<file path="src/rtl/dc_bsp_pkg.sv">
// Shared types and helpers for the AVMM burst splitting path.
package dc_bsp_pkg;

  typedef enum logic [0:0] {
    ST_IDLE,
    ST_ISSUE
  } rd_split_st_e;

  // Largest legal sub-burst: limited by what is left, the sink maximum and the room before the next boundary.
  function automatic int unsigned calc_sub_len(
    input int unsigned addr_off,
    input int unsigned remaining,
    input int unsigned max_burst,
    input int unsigned boundary
  );
    int unsigned len;
    int unsigned room;
    len  = remaining;
    room = boundary - addr_off;
    if (max_burst < len) len = max_burst;
    if (room < len) len = room;
    return len;
  endfunction

endpackage

</file>
<file path="src/rtl/avmm_rd_credit_counter.sv">
// Tracks read words in flight on the sink and flags responses that arrive with nothing outstanding.
module avmm_rd_credit_counter #(
  parameter int BURSTCOUNT_WIDTH = 5,
  parameter int MAX_OUTSTANDING  = 64
) (
  input  logic                        clk,
  input  logic                        reset,
  input  logic                        issue,
  input  logic [BURSTCOUNT_WIDTH-1:0] sub_len,
  input  logic                        rsp_valid,
  output logic                        credit_ok,
  output logic                        underflow_err
);

  localparam int CNT_WIDTH = $clog2(MAX_OUTSTANDING + 1);

  logic [CNT_WIDTH-1:0] outstanding;

  // Uses the registered count only, so a return in this cycle does not open credit early.
  assign credit_ok = (32'(outstanding) + 32'(sub_len)) <= 32'(MAX_OUTSTANDING);

  always_ff @(posedge clk) begin
    if (reset) begin
      outstanding   <= '0;
      underflow_err <= 1'b0;
    end else begin
      if (rsp_valid && outstanding == '0) underflow_err <= 1'b1;
      case ({issue, rsp_valid})
        2'b10: outstanding <= outstanding + CNT_WIDTH'(sub_len);
        2'b01: if (outstanding != '0) outstanding <= outstanding - CNT_WIDTH'(1);
        2'b11: begin
          if (outstanding == '0) outstanding <= CNT_WIDTH'(sub_len);
          else outstanding <= outstanding + CNT_WIDTH'(sub_len) - CNT_WIDTH'(1);
        end
        default: ;
      endcase
    end
  end

endmodule

</file>
<file path="src/rtl/avmm_read_burst_splitter.sv">
// Splits kernel read bursts into sink-legal sub-bursts under a credit limit and registers returned data.
module avmm_read_burst_splitter
  import dc_bsp_pkg::*;
#(
  parameter int ADDR_WIDTH       = 48,
  parameter int DATA_WIDTH       = 512,
  parameter int BURSTCOUNT_WIDTH = 5,
  parameter int SINK_MAX_BURST   = 4,
  parameter int BOUNDARY_WORDS   = 64,
  parameter int MAX_OUTSTANDING  = 64
) (
  input  logic                        clk,
  input  logic                        reset,
  input  logic [ADDR_WIDTH-1:0]       src_address,
  input  logic                        src_read,
  input  logic [BURSTCOUNT_WIDTH-1:0] src_burstcount,
  output logic                        src_waitrequest,
  output logic [DATA_WIDTH-1:0]       src_readdata,
  output logic                        src_readdatavalid,
  output logic [ADDR_WIDTH-1:0]       snk_address,
  output logic                        snk_read,
  output logic [BURSTCOUNT_WIDTH-1:0] snk_burstcount,
  input  logic                        snk_waitrequest,
  input  logic [DATA_WIDTH-1:0]       snk_readdata,
  input  logic                        snk_readdatavalid,
  output logic [1:0]                  err_flags
);

  localparam int BOUND_BITS = $clog2(BOUNDARY_WORDS);

  rd_split_st_e                state, state_nxt;
  logic [ADDR_WIDTH-1:0]       cur_addr;
  logic [BURSTCOUNT_WIDTH-1:0] remaining;
  logic [BURSTCOUNT_WIDTH-1:0] sub_len;
  logic [BOUND_BITS-1:0]       addr_off;
  logic                        cmd_pending;
  logic                        credit_ok;
  logic                        issue;
  logic                        zero_burst_err;
  logic                        underflow_err;

  assign addr_off       = cur_addr[BOUND_BITS-1:0];
  assign sub_len        = BURSTCOUNT_WIDTH'(calc_sub_len(32'(addr_off), 32'(remaining),
                                                        32'(SINK_MAX_BURST), 32'(BOUNDARY_WORDS)));
  assign snk_address    = cur_addr;
  assign snk_burstcount = sub_len;
  assign err_flags      = {underflow_err, zero_burst_err};

  avmm_rd_credit_counter #(
    .BURSTCOUNT_WIDTH(BURSTCOUNT_WIDTH),
    .MAX_OUTSTANDING (MAX_OUTSTANDING)
  ) u_credit (
    .clk          (clk),
    .reset        (reset),
    .issue        (issue),
    .sub_len      (sub_len),
    .rsp_valid    (snk_readdatavalid),
    .credit_ok    (credit_ok),
    .underflow_err(underflow_err)
  );

  always_ff @(posedge clk) begin
    if (reset) state <= ST_IDLE;
    else state <= state_nxt;
  end

  // Once a command is presented it stays up until taken, regardless of the credit check.
  always_comb begin
    state_nxt       = state;
    src_waitrequest = 1'b1;
    snk_read        = 1'b0;
    issue           = 1'b0;
    case (state)
      ST_IDLE: begin
        src_waitrequest = reset;
        if (src_read && !reset && src_burstcount != '0) state_nxt = ST_ISSUE;
      end
      ST_ISSUE: begin
        snk_read = !reset && (cmd_pending || credit_ok);
        issue    = snk_read && !snk_waitrequest;
        if (issue && remaining == sub_len) state_nxt = ST_IDLE;
      end
      default: state_nxt = ST_IDLE;
    endcase
  end

  always_ff @(posedge clk) begin
    if (reset) begin
      cur_addr          <= '0;
      remaining         <= '0;
      cmd_pending       <= 1'b0;
      zero_burst_err    <= 1'b0;
      src_readdatavalid <= 1'b0;
    end else begin
      src_readdatavalid <= snk_readdatavalid;
      cmd_pending       <= snk_read && snk_waitrequest;
      if (state == ST_IDLE && src_read) begin
        if (src_burstcount == '0) begin
          zero_burst_err <= 1'b1;
        end else begin
          cur_addr  <= src_address;
          remaining <= src_burstcount;
        end
      end
      if (issue) begin
        cur_addr  <= cur_addr + ADDR_WIDTH'(sub_len);
        remaining <= remaining - sub_len;
      end
    end
  end

  always_ff @(posedge clk) begin
    src_readdata <= snk_readdata;
  end

endmodule
</file>
<file path="config.mk">
export PLATFORM = ihp-sg13g2
export DESIGN_NAME = avmm_read_burst_splitter
export DESIGN_NICKNAME = d
export VERILOG_FILES = /design/src/rtl/dc_bsp_pkg.sv /design/src/rtl/avmm_rd_credit_counter.sv /design/src/rtl/avmm_read_burst_splitter.sv
export SDC_FILE = /design/constraint.sdc
export NUM_CORES = 1
export LEC_CHECK = 0
export BUFFER_PORTS_ARGS = -buffer_cell sg13g2_buf_2
export CAP_MARGIN = 10
export CORE_AREA = 30 30 362 365
export CTS_CLUSTER_DIAMETER = 50
export DETAILED_ROUTE_END_ITERATION = 8
export DIE_AREA = 0 0 392 395
export HOLD_SLACK_MARGIN = 0.1
export SETUP_SLACK_MARGIN = 0.1
export SLEW_MARGIN = 20
export SYNTH_ARGS = -nofsm -noshare
export SYNTH_HDL_FRONTEND = slang
export SYNTH_HIERARCHICAL = 1
export SYNTH_SLANG_ARGS = --single-unit
</file>
<file path="constraint.sdc">
create_clock -name clk -period 3.95 [get_ports clk]
set_clock_uncertainty 0.2 [all_clocks]
set_input_delay 0 -clock clk [delete_from_list [all_inputs] [get_ports clk]]
set_output_delay 0 -clock clk [all_outputs]
set_load 0.02 [all_outputs]
</file>
==> results.yml <==
power:
  total_power_uw: 17100
  internal_power_uw: 13800
  pwrdens_nw_per_um2: 234
  worst_ir_drop_vdd_v: 0.00477
  power_switching_uw: 3350
  seq_power_share: 0.479
  sw_frac_of_total: 0.196
  combinationalPowerShare: 0.118
  power_frac_clock: 0.403
  leakagePower_uw: 3.27
setup_path:
  worst_setup_path_end_kind: "register"
  worstRegToRegCells: 19
  worst-endpoint-arrival_ps: 3520
  worst_r2r_startpoint: "snk_address[4]"
  critical_path.startpoint_type: "register"
  critPathLaunch: "snk_address[4]"
  critical_path_class: "reg2reg"
  critPathMaxFanout: 8
  critical_path_required_ps: 3940
  reg_to_reg_setup_timing_slack_ps: 420
sta:
  worst_slack_ps: 418
  timing_max_transition_violations_final: 0
  number_of_max_fanout_violations_in_the_final_report: 1
  rsz0062_at_grt: "false"
  finalSetupViolCount: 0
  fin_crit_sh: 0.894
  maxSlewHeadroom: 0.822
  tightestPinTransition_ps: 447
  achievable-frequency_mhz: 283
  timing.final.crit_period_ps: 3530
  finalHoldViolCount: 0
  tns_ps: 0
min_path:
  hold_path_depth: 4
  hold_path_startpoint: "src_address[36]"
  hp-class: "in2reg"
synth:
  cell_area_after_technology_mapping_um2: 34500
  synth.top_cell.area_share: 0.818
  netlist_instances: 1208
  synthDistinctLibCells: 42
  ys_top_cells_by_area: "dfrbpq_1 (82%), a21oi_1 (1.6%), nand2_1 (1.5%)"
  synth_sequential_area_ratio: 0.818
  ys_dominant_reg_cell: "dfrbpq_1"
  ys.warnings.count: 4
  postSynthRegisterBits: 577
  syn_area_per_cell_um2: 28.6
  synth_top_cell_by_area: "dfrbpq_1"
cells_and_area:
  finish.net_count: 4724
  areaGrowthSynthToFinish_pct: 112
  final_cell_count_no_fill: 4208
  drive_gt1_frac: 0.312
global_routing:
  grt_pass1_vias: 19400
  grt_overflow: 0
  gr-usage-all-layers: 0.137
  grt_start_max_net_pins: 17
  grt_antenna_before_repair: 10
  grt_first_pass_wirelength_um: 217000
floorplan:
  floorplan.initialDensity: 0.313
  taps: 0
  std_cell_rows: 88
  total_die_area_um2: 155000
  die-width_um: 392
  fp.coreArea_um2: 110000
  fp.dieH_um: 395
  design.portCount: 1140
detailed_routing:
  metal4RoutedLength_um: 17000
  drt-total-wl_um: 198000
  drt-initial-drc-count: 2367
  drcViolationCount: 0
  drt-metal2-wl_um: 104000
  dr_total_vias: 23200
  detailed_router_iteration_count_before_antenna_repair: 5
  wire_per_inst_um: 47.0
  drt.antenna.violating_nets: 0
  vias_per_cell: 5.52
  metal3_length_um: 75600
clock_tree:
  cts-htree-levels: 4
  cts-root-buf: "buf_16"
  cts.clk_slew.worst_paths_ps: 20
  tritoncts.num_buffers: 109
  tritoncts_sink_count: 577
  cts.path.max_buffers: 3
  worst_skew_pair.late_latency_ps: 340
  cts_tree: "done"
placed_design:
  portBuffers: 1137
  preCtsSetupSlack_ps: 264
  place_inst: 2929
  place_congestion: 0.701
  dp.final_hpwl_um: 119000
outcome:
  outcome: "finished with violations"
  violations_in_the_final_reports: "fanout limit"
flow_run:
  cap_viol_max_count: 0
-- worst paths after layout --
path	end
max	u_credit/outstanding[3]
min	snk_address[36]
max reg2reg	u_credit/outstanding[3]
min reg2reg	u_credit/underflow_err
-- through the flow --
step / hold WS (ps) / util / area, um^2
floorplan: -168 / - / 38800
global placement: -109 / 0.443 / 48900
detailed placement: -109 / 0.443 / 48900
CTS: -527 / 0.589 / 65000
global route: 80.5 / 0.662 / 73100
finish: 79.0 / 0.662 / 73100
-- layout make-up --
class | instances | area, um^2
clock inverters | 34 | 250
fillers | 4352 | 37300
tie cells | 590 | 4280
inverters | 32 | 180
repair buffers | 2310 | 28900
multi-input cells | 534 | 5470
diodes | 2 | 10.9
clock buffers | 129 | 5680
flip-flops and latches | 577 | 28300
-- power by group through the flow --
stage / Combinational (uW) / Clock [uW] / Sequential (uW)
6_report: 2010 / 6900 / 8200
5_1_grt: 2110 / 7110 / 8220
4_1_cts: 1550 / 6710 / 8170
3_3_place_gp: 1160 / 0 / 8210
2_1_floorplan: 415 / 0 / 8360
3_5_place_dp: 1160 / 0 / 8220
-- synth_stat cells, types with 2 or more instances --
| master | instances |
|---|---|
| a22oi_1 | 19 |
| or4_1 | 3 |
| or2_2 | 3 |
| and2_1 | 33 |
| nand2_1 | 72 |
| buf_2 | 9 |
| nor3_2 | 3 |
| xor2_1 | 3 |
| nor2_1 | 46 |
| inv_1 | 31 |
| or3_1 | 6 |
| nor4_1 | 20 |
| nor2b_1 | 6 |
| nor4_2 | 4 |
| nand3b_1 | 8 |
| nand2b_1 | 10 |
| or2_1 | 9 |
| mux2_2 | 2 |
| dfrbpq_1 | 577 |
| a21oi_2 | 2 |
| buf_8 | 7 |
| a21o_1 | 11 |
| and4_1 | 4 |
| nand4_1 | 19 |
| a21oi_1 | 60 |
| xnor2_1 | 11 |
| and3_1 | 12 |
| nand3_1 | 34 |
| buf_1 | 41 |
| mux2_1 | 19 |
| nor3_1 | 34 |
| o21ai_1 | 46 |
| buf_4 | 5 |
| tiehi | 2 |
| a221oi_1 | 29 |
| or3_2 | 2 |
-- flip-flops by register name, indices dropped and copies added (netlist names) --
register	cells
cmd_pending	1
remaining	5
snk_address	48
src_readdata	512
src_readdatavalid	1
state	1
u_credit/outstanding	7
u_credit/underflow_err	1
zero_burst_err	1
-- layer usage --
| metal | part of all wire | global-route usage |
|---|---|---|
| Metal2 | 0.52 | 0.351 |
| Metal3 | 0.38 | 0.199 |
| Metal4 | 0.086 | 0.0150 |
| Metal5 | 0.0083 | 0.00133 |
-- placed cells by master, fill, tap and decap left out, drive strengths merged, types with 34 or more instances in the layout --
| cell | Yosys | routed |
|---|---|---|
| buf | 62 | 1327 |
| dfrbpq | 577 | 577 |
| inv | 32 | 66 |
| nand2 | 72 | 72 |
| a21oi | 62 | 62 |
| dlygate4sd3 | 0 | 1112 |
| tiehi | 2 | 577 |
| nand3 | 34 | 34 |
| nor3 | 37 | 37 |
| nor2 | 47 | 47 |
| o21ai | 46 | 46 |
-- worst max-delay path: stages, from the launching register on --
cell      delay (ps)
dfrbpq_1         270
nand4_1          220
o21ai_1          190
inv_1             80
a221oi_1         130
buf_1            170
nor2_2            80
or4_1            310
a21o_2           210
a21oi_1          110
nor3_1            60
o21ai_1          170
nor2_1           100
or3_2            260
inv_2            100
buf_1            190
inv_2            120
nor2_1           150
nand2_1           80
a221oi_1         190
-- logic make-up (layout without fill, tap and decap cells) --
group | after synthesis | after routing | synth area share
buffers and inverters | 94 | 2505 | 0.0230
AO/OA/AOI/OAI | 168 | 168 | 0.0513
flip-flops | 577 | 577 | 0.818
AND/OR/NAND/NOR | 331 | 331 | 0.0896
other | 3 | 592 | 0.000630
XOR/XNOR | 14 | 14 | 0.00588
multiplexers | 21 | 21 | 0.0111
-- repair_timing --
action	in CTS	in global routing
hold buffers	620	492
setup buffers	0	2
resized for setup	0	9
setup endpoints to repair	0	32
hold endpoints to repair	577	267
Power figures use the tool's default switching activity.
